$ cat config.mk
export PLATFORM = asap7
export DESIGN_NAME = fetch_pc_stage
export DESIGN_NICKNAME = d
export VERILOG_FILES = /design/src/rtl/fetch_pc_stage.sv
export SDC_FILE = /design/constraint.sdc
export NUM_CORES = 1
export LEC_CHECK = 0
export BUFFER_PORTS_ARGS = -buffer_cell BUFx2_ASAP7_75t_R
export CORE_MARGIN = 1
export CORE_UTILIZATION = 49
export CORNER = TC
export DETAILED_ROUTE_END_ITERATION = 6
export PLACE_DENSITY = 0.82
export SETUP_SLACK_MARGIN = 50.0
export SLEW_MARGIN = 20
export SYNTH_ARGS = -nofsm -noshare
export SYNTH_HDL_FRONTEND = slang
export SYNTH_SLANG_ARGS = --single-unit
$ cat constraint.sdc
# times in ps, capacitances in fF
create_clock -name clk -period 530 [get_ports clk]
set_input_delay 106 -clock clk [delete_from_list [all_inputs] [get_ports clk]]
set_output_delay 106 -clock clk [all_outputs]
set_load 2 [all_outputs]
$ cat src/rtl/fetch_pc_stage.sv
// Instruction-fetch stage: program counter, next-PC select, and the IF/ID
// pipeline register (instruction, PC, valid) with a retired-fetch counter.
module fetch_pc_stage #(
  parameter logic [31:0] RESET_PC = 32'h0000_3000,
  parameter logic [31:0] PC_STEP  = 32'd4
) (
  input  logic        clk,
  input  logic        reset,
  input  logic        stall,
  input  logic        flush_d,
  input  logic        redirect_valid,
  input  logic [31:0] redirect_target,
  input  logic [31:0] instr_f,
  output logic [31:0] pc_f,
  output logic [31:0] instr_d,
  output logic [31:0] pc_d,
  output logic        valid_d,
  output logic [31:0] fetch_count
);

  logic [31:0] pc_f_q,        pc_f_d;
  logic [31:0] instr_d_q,     instr_d_d;
  logic [31:0] pc_d_q,        pc_d_d;
  logic        valid_d_q,     valid_d_d;
  logic [31:0] fetch_count_q, fetch_count_d;
  logic [31:0] redirect_pc;

  // Word-align the redirect so the PC can never become misaligned.
  assign redirect_pc = redirect_target & ~32'h0000_0003;

  always_comb begin
    pc_f_d        = pc_f_q;
    instr_d_d     = instr_d_q;
    pc_d_d        = pc_d_q;
    valid_d_d     = valid_d_q;
    fetch_count_d = fetch_count_q;
    if (!stall) begin
      if (redirect_valid) begin
        pc_f_d = redirect_pc;
      end else begin
        pc_f_d = pc_f_q + PC_STEP;
      end
      // The instruction at pc_f is always latched: it is the delay slot on a redirect.
      pc_d_d = pc_f_q;
      if (flush_d) begin
        instr_d_d = '0;
        valid_d_d = 1'b0;
      end else begin
        instr_d_d     = instr_f;
        valid_d_d     = 1'b1;
        fetch_count_d = fetch_count_q + 32'd1;
      end
    end
  end

  always_ff @(posedge clk or posedge reset) begin
    if (reset) begin
      pc_f_q        <= RESET_PC;
      instr_d_q     <= '0;
      pc_d_q        <= '0;
      valid_d_q     <= 1'b0;
      fetch_count_q <= '0;
    end else begin
      pc_f_q        <= pc_f_d;
      instr_d_q     <= instr_d_d;
      pc_d_q        <= pc_d_d;
      valid_d_q     <= valid_d_d;
      fetch_count_q <= fetch_count_d;
    end
  end

  assign pc_f        = pc_f_q;
  assign instr_d     = instr_d_q;
  assign pc_d        = pc_d_q;
  assign valid_d     = valid_d_q;
  assign fetch_count = fetch_count_q;

endmodule

**Word level (Yosys, flattened, before mapping)**

Cells that the tools add are included.

- Flip-flop bits (word level): 129
- Bits in latches: 0
- Memory bits (writable): 0
- Memory bits (read-only): 0
- Input bits: 69
- Output and inout bits: 129
- Logic and storage cells: 13
- Memories: 0

- Add/sub/neg operators: 2
- $mul: 0
- Div/mod/pow operators: 0
- $lt $le $gt $ge: 0
- Equal/unequal tests: 0
- Shifts and indexed selects: 0
- Mux-type cells: 3
- Bitwise gates (word level): 2
- Reduce and logical (&&, ||, !) cells: 1

Operators with widths:

| kind | count |
|---|---|
| $mux 32 | 2 |
| $add 32x1->32 const B | 1 |
| $add 32x3->32 const B | 1 |
| $not 1->1 | 2 |
| $reduce_and 2->1 | 1 |
| $mux 1 | 1 |

**Logic depth before layout (Yosys ltp)**

Gate-level depths: netlist of run 1.

- Word-level depth: 2
- Mapped depth: 8
- Gate-level depth less buffers: 5

**Worst setup path before layout of run 1**

No wires, ideal clock.

- Path type: input port to flip-flop
- Start: input stall
- End: register fetch_count_q[31], in the netlist fetch_count[31]
- Library setup time: 26.2 ps
- Data arrival time: 359.4 ps
- Data required time: 503.8 ps
- Setup slack: 144.4 ps
- Stages: 8
- Cell sequence: BUFx3 OR5x1 OR3x1 BUFx6f OR4x1 BUFx6f OR4x1 XNOR2x1

- Cells in the longest elaborated chain, start to end: 2

RTL lines:

| what | line | RTL |
|---|---|---|
| start, declared | 9 | `input logic stall,` |
| $not 1->1 (no source line) | -- |  |
| $reduce_and 2->1 (no source line) | -- |  |
| end signal, assigned | 68 | `fetch_count_q <= fetch_count_d;` |
| end, declared | 25 | `logic [31:0] fetch_count_q, fetch_count_d;` |

Every way passes these cells.
A chain may end at the register's enable or synchronous reset.

**Final worst setup path of run 1**

- Start: register fetch_count_q[0], in the netlist fetch_count[0]
- End: register fetch_count_q[26], in the netlist fetch_count[26]

- Cells in the longest elaborated chain, start to end: 1

RTL lines:

| what | line | RTL |
|---|---|---|
| $add 32x1->32 | 51 | `fetch_count_d = fetch_count_q + 32'd1;` |

Every way passes these cells.

==> qor.csv, run 1 <==
stage,metric,value,unit
run_status,status,"finished, final reports clean",
yosys,synth_cells,613,
worst_setup_path,path_max_fanout,13,
power,seqPwrFrac,0.398,
worst_setup_path,rrSetupSlack,152,ps
grt,grt_max_degree,126,
clock_network,numCtsBuffers,17,
worst_setup_path,rr_worst_depth,5,
power,pwr_density_cell,6680,mW/mm²
worst_hold_path,min_path_cells,2,
worst_setup_path,startpoint_type,flip-flop,
clock_network,path_clk_slew,15,ps
yosys,yosys.area.top_type,DFFASRHQNx1,
clock_network,worstSkewPairLatency,82,ps
yosys,synth-async-reset-ratio,1.00,
place,dp_slack,98.0,ps
detailed_routing,ant_nets,0,
clock_network,post_cts_resized,0,
power,switchingPower,258,µW
worst_setup_path,arrival,439,ps
power,sw_frac_of_total,0.334,
floorplanning,rows,50,
place,numPortBuffers,191,
worst_setup_path,crit_type,reg -> reg,
detailed_routing,drt_iter0_markers,182,
worst_setup_path,worstSetupEndpointType,flip-flop,
floorplanning,dieArea,244,µm²
clock_network,holdBufCountCts,0,
timing,maxSlewHeadroom,0.316,
clock_network,cts.sinks,125,
clock_network,h-tree-depth,4,
yosys,yosysWarnings,1,
timing,slew_violations,0,
yosys,synth_cell_types,35,
detailed_routing,wl_m4,196,µm
clock_network,tritoncts,built,
yosys,synth_comb_area_leader,compound AO/OA/AOI/OAI gates,
timing,hold_violations,0,
place,hpwl,1420,µm
place,place_congestion,0.561,
floorplanning,core,183,µm²
finish,finalNetCount,986,
yosys,synth-seq-cells,125,
floorplanning,ios,198,
yosys,synth_top_area_share,0.522,
detailed_routing,wl_per_cell,1.86,µm
yosys,synth_xor_xnor_area_share,0.0448,
power,p_comb_frac,0.244,
yosys,synthTopCellsByArea,"DFFASRHQNx1, INVx1, AO22x1",
yosys,synth-compound-area-share,0.179,
detailed_routing,drc,0,
finish,diodes,0,
grt,grt_pass1_wl,3030,µm
worst_hold_path,hold_class,in -> reg,
yosys,synth-simple-area-share,0.155,
detailed_routing,drt_wl_total,1910,µm
timing,tightest_slew,219,ps
detailed_routing,m2_length,687,µm
grt,grtUsageTotal,0.0961,
floorplanning,start_util,0.496,
grt,gr-total-overflow,0,
clock_network,cts_buffer_depth,2,
yosys,synth_ff_type,DFFASRHQNx1,
yosys,synth_area,90.8,µm²
finish,num-fill-cells,1019,
yosys,syn_area_per_cell,0.148,µm²
detailed_routing,viasPerCell,6.46,
detailed_routing,dr.pass1.iters,4,
floorplanning,die_h,15.6,µm
timing,min_period,378,ps
grt,grt_pass1_vias,6091,
power,clkPwrFrac,0.357,
timing,fin_skew,5.71,ps
finish,drive_above_1_share,0.347,
timing,fmax,2640,MHz
power,leakage,73.5,nW
timing,grt_setup_unrepaired,no,
yosys,yosysSeqAreaShare,0.522,
floorplanning,fp.dieW,15.6,µm
power,p_int,514,µW
clock_network,postCtsSetupBuffers,0,
detailed_routing,vias,6648,
timing,setup_slack,152,ps
worst_setup_path,cp_data_required_time,591,ps
power,fin_total_pwr,771,µW
finish,area_growth,27.2,%
timing,setup_viol,0,
flow_run,maxCapViolCount,0,
timing,tns,0,ps
yosys,synthAdderAreaFrac,0,
detailed_routing,dr_wl_m3,880,µm
clock_network,cts_root_buf,BUFx4,
timing,post-route-period-util,0.714,
power,vdd_drop_max,2970,µV
## layer usage
layer | vias up | global-route usage | part of all wire
M7 | - | 0 | 0
M6 | 0 | 0 | 0
M5 | 0 | 0.0455 | 0.077
M4 | 149 | 0.0332 | 0.10
M3 | 436 | 0.180 | 0.46
M2 | 3566 | 0.219 | 0.36
M1 | 2497 | - | -
## synth_stat cells, drive strengths merged (14+ instances only)
library cell / number
AND3: 14
AO22: 39
OAI21: 15
OR3: 31
BUF: 38
DFFASRHQN: 125
AO21: 19
XNOR2: 25
NAND2: 36
OA21: 35
OR4: 22
INV: 134
## final timing paths
kind / from / end
max reg2reg: fetch_count[0] / fetch_count[26]
max in group asynchronous: reset / instr_d[10]
min in group asynchronous: reset / fetch_count[17]
max: fetch_count[0] / fetch_count[26]
min reg2reg: pc_f[9] / pc_f[9]
min: instr_f[2] / instr_d[2]
## per-stage QoR
step           hold slack [ps]  instance area (µm²)  std cells  utilization
6_report                  43.6                  116       1029        0.631
5_1_grt                   37.5                  116       1029        0.631
4_1_cts                   41.6                  116       1029        0.631
3_5_place_dp              60.9                  111        998        0.605
3_3_place_gp              60.7                  111        998        0.605
2_1_floorplan             58.2                 96.4        740            -
## sequential cells by signal, summed over array words and instances (netlist names)
register,cells
pc_d,30
instr_d,32
pc_f,30
valid_d,1
fetch_count,32
## kinds of logic after synthesis
| logic type | after synthesis |
|---|---|
| and+or+nand+nor | 150 |
| xor gates and xnor gates | 25 |
| AOI/OAI and AO/OA | 139 |
| DFF | 125 |
| buffers and inverters | 172 |
| other | 2 |
## power groups by stage
stage,logic (mW),registers (mW),clock network (mW)
floorplan,0.133,0.305,0
global placement,0.188,0.311,0
finish,0.188,0.307,0.276
CTS,0.190,0.307,0.278
global route,0.199,0.310,0.289
detailed placement,0.190,0.312,0
## cell type report
class | count | area, µm² | area share
inverters | 134 | 5.89 | 0.0510
well taps | 100 | 2.92 | 0.0252
repair buffers | 196 | 14.6 | 0.126
clock inverters | 12 | 1.09 | 0.00947
tie cells | 129 | 5.64 | 0.0489
clock buffers | 19 | 3.65 | 0.0316
multi-input cells | 314 | 34.4 | 0.298
flip-flops and latches | 125 | 47.4 | 0.410
## cells in the final DEF, fill, tap and decap left out, types with 15 or more instances in the layout
cell type / instances
BUFx2: 191
INVx1: 133
DFFASRHQNx1: 125
TIEHIx1: 125
AO22x1: 39
NAND2x1: 36
OA21x2: 35
OR3x1: 31
OR4x1: 21
XNOR2x2: 21
AO21x1: 19
BUFx10: 18
OAI21x1: 15
## critical path, stage by stage (launching register included)
cell         delay (ps)
DFFASRHQNx1          71
OR5x1                60
OR3x1                60
OR4x1                84
OR4x1                50
XNOR2x2              30
Power figures use the tool's default switching activity.
==> run 2, diff against run 1 <==
- ABC_AREA: unset -> 1
- CORE_UTILIZATION: 49 -> 50
- PLACE_DENSITY: 0.82 -> 0.79
- clock period: 530 -> 360 ps (I/O delays scaled with it)
==> run 2 against run 1 <==
Net effect: core utilization grew 0.97 points; area after synthesis rose by 11%; critical path depth down 3; global-route usage grew 0.31 points; combinational power rose by 64%; first-iteration DRC count is 34% lower; total power is 51% higher; clock skew about the same; clock power is 53% higher; sequential share of layout area down 3.8 points; critical path type is now reg -> out; sequential power grew 40%.
==> qor.csv, run 2 <==
stage,metric,value,unit
yosys,synth-async-reset-ratio,1.00,
finish,fin_area,127,µm²
worst_hold_path,hold_start,instr_f[11],
timing,tns,0,ps
grt,grt_max_degree,93,
power,seqPwrFrac,0.369,
yosys,yosysMostFrequentCell,INVx1,
yosys,syn_area_per_cell,0.139,µm²
yosys,synth_commonest_cells,"INVx1, DFFASRHQNx1, NOR2x1",
power,clkPwrFrac,0.364,
clock_network,post_cts_resized,0,
floorplanning,die_h,16.2,µm
clock_network,worstSkewPairLatency,83,ps
detailed_routing,drt_wl_total,2100,µm
timing,setup_slack,64.3,ps
yosys,synth_area,101,µm²
floorplanning,dieArea,263,µm²
power,p_comb_frac,0.266,
worst_setup_path,slowest_stage,DFFASRHQNx1,
place,placed_area,122,µm²
clock_network,cts_root_buf,BUFx4,
worst_setup_path,path_delay_family,flip-flops,
yosys,yosys.area.top_type,DFFASRHQNx1,
detailed_routing,vias,7183,
finish,layout_common_cells,"BUFx2, INVx1, DFFASRHQNx1, TIEHIx1, NOR2x1",
yosys,synth_cell_types,31,
detailed_routing,drt_iter0_markers,121,
power,vdd_drop_max,3650,µV
worst_hold_path,hold_class,in -> reg,
worst_setup_path,path_max_fanout,4,
grt,grt_pass1_vias,6825,
timing,hold_violations,0,
place,numPortBuffers,191,
worst_setup_path,worstSetupEndpointType,primary output,
floorplanning,core,199,µm²
worst_setup_path,rr_worst_depth,6,
worst_setup_path,startpoint_type,flip-flop,
detailed_routing,wl_per_cell,1.81,µm
flow_run,maxCapViolCount,0,
timing,whs,6.59,ps
timing,maxSlewHeadroom,0.548,
clock_network,numCtsBuffers,17,
worst_setup_path,r2r_start,fetch_count[3],
clock_network,tritoncts,built,
finish,finalNetCount,1113,
finish,drive_above_1_share,0.287,
yosys,synth_xor_xnor_area_share,0.0367,
timing,grt_setup_unrepaired,no,
yosys,synth-seq-cells,125,
finish,final_common_cell,BUFx2,
clock_network,h-tree-depth,4,
detailed_routing,dr_wl_m3,1010,µm
power,switchingPower,411,µW
power,fin_total_pwr,1.16,mW
place,place_congestion,0.565,
worst_setup_path,crit_type,reg -> out,
worst_setup_path,arrival,224,ps
floorplanning,ios,198,
worst_hold_path,min_path_cells,2,
finish,diodes,0,
grt,gr-total-overflow,0,
yosys,synth_top_area_share,0.468,
place,dp_slack,59.5,ps
place,hpwl,1650,µm
yosys,synth-simple-area-share,0.224,
yosys,synth_cells,728,
floorplanning,rows,52,
detailed_routing,wl_m4,241,µm
yosys,yosysWarnings,1,
power,p_int,750,µW
clock_network,cts_buffer_depth,2,
worst_setup_path,crit_path_max_incr_delay,78,ps
timing,slew_violations,0,
detailed_routing,drc,0,
clock_network,cts.sinks,125,
clock_network,path_clk_slew,16,ps
worst_setup_path,rrSetupSlack,81,ps
floorplanning,fp.dieW,16.2,µm
timing,post-route-period-util,0.821,
finish,num-fill-cells,1125,
run_status,status,"finished, final reports clean",
worst_setup_path,crit_path_cell_trace,INVx1 > BUFx2,
timing,fin_skew,5.74,ps
yosys,synth-compound-area-share,0.180,
worst_setup_path,cp_data_required_time,288,ps
timing,fmax,3380,MHz
detailed_routing,dr.pass1.iters,2,
worst_setup_path,path_depth,2,
yosys,yosysSeqAreaShare,0.468,
timing,min_period,296,ps
worst_setup_path,crit_buf_inv,2,
detailed_routing,viasPerCell,6.19,
yosys,synthTopCellsByArea,"DFFASRHQNx1, NOR2x1, INVx1",
grt,grt_pass1_wl,3360,µm
worst_setup_path,crit_path_start,pc_f[28],
yosys,synth_comb_area_leader,simple AND/OR/NAND/NOR gates,
finish,area_growth,25.8,%
floorplanning,start_util,0.510,
detailed_routing,m2_length,745,µm
power,leakage,84.0,nW
timing,setup_viol,0,
yosys,synthAdderAreaFrac,0,
grt,grtUsageTotal,0.0992,
power,pwr_density_cell,9120,mW/mm²
power,sw_frac_of_total,0.354,
yosys,synth_ff_type,DFFASRHQNx1,
detailed_routing,ant_nets,0,
timing,tightest_slew,145,ps
## run 2: through the flow
| step | cells | utilization |
|---|---|---|
| after floorplan | 855 | - |
| after global placement | 1127 | 0.615 |
| after detailed placement | 1127 | 0.615 |
| after CTS | 1159 | 0.640 |
| after global routing | 1161 | 0.641 |
| final | 1161 | 0.641 |
## run 2: layer usage
| metal | part of all wire | track usage | vias up |
|---|---|---|---|
| M1 | - | - | 2762 |
| M2 | 0.35 | 0.217 | 3879 |
| M3 | 0.48 | 0.198 | 432 |
| M4 | 0.11 | 0.0411 | 110 |
| M5 | 0.052 | 0.0321 | 0 |
| M6 | 0 | 0 | 0 |
| M7 | 0 | 0 | - |
## run 2: worst reg2reg max path: cells and delay by family, from the launching register on
family,cells,stage delay [ps]
XOR/XNOR,1,38
flip-flops,1,77
AND/OR/NAND/NOR,5,144
## run 2: area by class of cell
cell class	count	area, µm²	area share
Clock buffer	20	3.95	0.0310
Clock inverter	12	1.04	0.00813
Multi-Input combinational cell	421	44.6	0.350
Tap cell	104	3.03	0.0238
Sequential cell	125	47.4	0.372
Inverter	148	6.58	0.0516
Tie cell	129	5.64	0.0443
Timing Repair Buffer	202	15.1	0.118
## run 2: worst paths after layout
| kind | end |
|---|---|
| max | pc_f[28] |
| min in group asynchronous | instr_d[27] |
| min | instr_d[11] |
| max reg2reg | fetch_count[15] |
| min reg2reg | pc_d[15] |
| max in group asynchronous | pc_f[6] |
## run 2: logic make-up after synthesis
logic type                count (synthesis)
and+or+nand+nor                         236
buffers and inverters                   180
AOI/OAI and AO/OA                       162
DFF                                     125
xor gates and xnor gates                 23
other                                     2
## run 2: repair_timing
item | in CTS | in global routing
setup buffers | 0 | 2
endpoints found under the setup margin | 0 | 1
hold buffers | 0 | 0
## run 2: power groups by stage
stage	Sequential [mW]	Clock [mW]	Combinational [mW]
floorplan	0.424	0	0.226
global placement	0.435	0	0.306
detailed placement	0.436	0	0.309
CTS	0.430	0.428	0.310
global route	0.433	0.444	0.327
finish	0.429	0.423	0.309
==> run 3, diff against run 2 <==
- ABC_AREA: 1 -> 0
- PLACE_DENSITY: 0.79 -> 0.8
- clock period: 360 -> 310 ps (I/O delays scaled with it)
==> run 3 against run 2 <==
Net effect: hold slack worse by 1.5 ps; clock-buffer cell count increased by 8; first-iteration DRC count increased by 59%; setup slack worse by 69 ps; final area rose by 7.9%; via count up 8.9%; largest cell class unchanged; wire length grew 12%; largest power group is now combinational cells; critical path type is now reg -> reg; the run now ends with setup timing unresolved; register-to-register slack got worse by 86 ps; clock power rose by 22%.
==> qor.csv, run 3 (synthesized netlist as in run 1, its figures left out) <==
stage,metric,value,unit
run_status,status,"complete, but fails checks",
run_status,violations,setup timing,
worst_setup_path,path_delay_family,simple AND/OR/NAND/NOR gates,
finish,area_growth,51.3,%
worst_setup_path,crit_type,reg -> reg,
clock_network,worstSkewPairLatency,83,ps
floorplanning,start_util,0.510,
timing,setup_viol,5,
power,leakage,108,nW
finish,drive_above_1_share,0.501,
clock_network,path_clk_slew,14,ps
worst_setup_path,worstSetupEndpointType,flip-flop,
timing,setup_slack,-5.17,ps
worst_setup_path,startpoint_type,flip-flop,
floorplanning,die_h,15.5,µm
floorplanning,fp.dieW,15.5,µm
grt,grtUsageTotal,0.111,
worst_hold_path,hold_class,in -> reg,
finish,num-fill-cells,827,
grt,grt_max_degree,83,
detailed_routing,dr.pass1.iters,4,
clock_network,h-tree-depth,4,
detailed_routing,ant_nets,0,
floorplanning,core,178,µm²
worst_setup_path,slowest_stage,DFFASRHQNx1,
timing,whs,5.08,ps
worst_setup_path,crit_path_cell_trace,OR3x1 > OR5x1 > OR4x1 > BUFx6f > OR4x1 > XNOR2x2,
finish,fin_area,137,µm²
place,dp_slack,-24.5,ps
clock_network,numCtsBuffers,17,
place,place_congestion,0.581,
worst_setup_path,cp_data_required_time,372,ps
detailed_routing,viasPerCell,6.41,
finish,diodes,0,
timing,fin_skew,4.90,ps
detailed_routing,vias,7824,
floorplanning,rows,49,
place,hpwl,1530,µm
power,fin_total_pwr,1.58,mW
floorplanning,ios,198,
finish,stdcell_count,1220,
timing,post-route-period-util,1.02,
worst_setup_path,crit_buf_inv,1,
worst_setup_path,cpMostUsedCell,OR4x1,
timing,grt_setup_unrepaired,yes,
detailed_routing,drt_wl_total,2350,µm
floorplanning,dieArea,240,µm²
place,dp_cells,1045,
grt,grt_pass1_vias,7082,
clock_network,cts_root_buf,BUFx4,
timing,tightest_slew,183,ps
worst_setup_path,path_max_fanout,5,
detailed_routing,wl_per_cell,1.93,µm
timing,maxSlewHeadroom,0.427,
worst_setup_path,arrival,377,ps
power,vdd_drop_max,5300,µV
place,placed_area,115,µm²
finish,layout_common_cells,"BUFx2, BUFx3, DFFASRHQNx1, TIEHIx1, INVx1",
grt,grt_pass1_wl,3430,µm
grt,gr-total-overflow,0,
flow_run,maxCapViolCount,0,
power,pwr_density_cell,11500,mW/mm²
timing,fmax,3170,MHz
finish,fin_util,0.773,
timing,tns,-13.2,ps
clock_network,cts_buffer_depth,2,
detailed_routing,drt_iter0_markers,192,
finish,finalNetCount,1179,
finish,final_common_cell,BUFx2,
place,numPortBuffers,191,
clock_network,cts.sinks,125,
worst_setup_path,crit_path_max_incr_delay,63,ps
detailed_routing,drc,0,
clock_network,tritoncts,built,
timing,slew_violations,0,
timing,min_period,315,ps
timing,hold_violations,0,
run 3: changes by cell type in the layout (fill, tap and decap cells not counted), moves of 21 or more:
| cell | delta |
|---|---|
| XOR2x2 | -21 |
| BUFx6f | +55 |
| INVx1 | -55 |
| BUFx3 | +139 |
| AO21x1 | -33 |
| XNOR2x2 | +21 |
| OA21x2 | +30 |
| NAND2x1 | -23 |
| NOR2x1 | -107 |
| OR3x1 | +29 |
run 3: worst reg2reg max path, delay by kind of cell (launching register included):
family        cells  stage delay [ps]
flops             1               63
xor+xnor          1               30
simple gates      4              178
buf+inv           1               24
run 3: area by class of cell:
| cell class | count | area (µm²) | area share |
|---|---|---|---|
| well taps | 98 | 2.86 | 0.0208 |
| inverters | 134 | 7.00 | 0.0509 |
| clock buffers | 28 | 5.03 | 0.0366 |
| tie cells | 129 | 5.64 | 0.0411 |
| clock inverters | 3 | 0.219 | 0.00159 |
| flip-flops and latches | 125 | 47.4 | 0.345 |
| repair buffers | 389 | 34.7 | 0.253 |
| multi-input cells | 314 | 34.6 | 0.251 |
run 3: worst paths after layout:
| path | start | endpoint | slack [ps] | cells after the start |
|---|---|---|---|---|
| max in group asynchronous | reset | pc_d[30] | 207 | 3 |
| worst min register to register | pc_d[3] | pc_d[3] | 69 | 2 |
| min in group asynchronous | reset | pc_d[8] | 9 | 2 |
| worst min-delay path | redirect_target[8] | pc_f[8] | 5 | 2 |
| worst max-delay path | fetch_count[7] | fetch_count[23] | -5 | 6 |
| worst max register to register | fetch_count[7] | fetch_count[23] | -5 | 6 |
run 3: repair_timing:
action                                 CTS  global route
setup endpoints to repair               91           104
gates resized for setup                113            72
setup buffers                           66            41
endpoints found under the hold margin   33             3
pin swaps                               36            30
hold buffers                            33             3
cloned                                   0             1
run 3: layer usage:
layer  routed length [µm]  part of all wire  up-vias  global-route usage
M1                      -                 -     2882                   -
M2                    757              0.32     4121               0.240
M3                   1170              0.50      664               0.217
M4                    288              0.12      153              0.0403
M5                    139             0.059        2              0.0507
M6                      0                 0        2                   0
M7                      0                 0        -                   0
run 3: power by group:
group	switching (mW)	internal (mW)	leakage [nW]
sequential	0.0410	0.463	21.7
clock	0.188	0.329	7.55
combinational	0.249	0.311	79.2
total	0.478	1.10	108
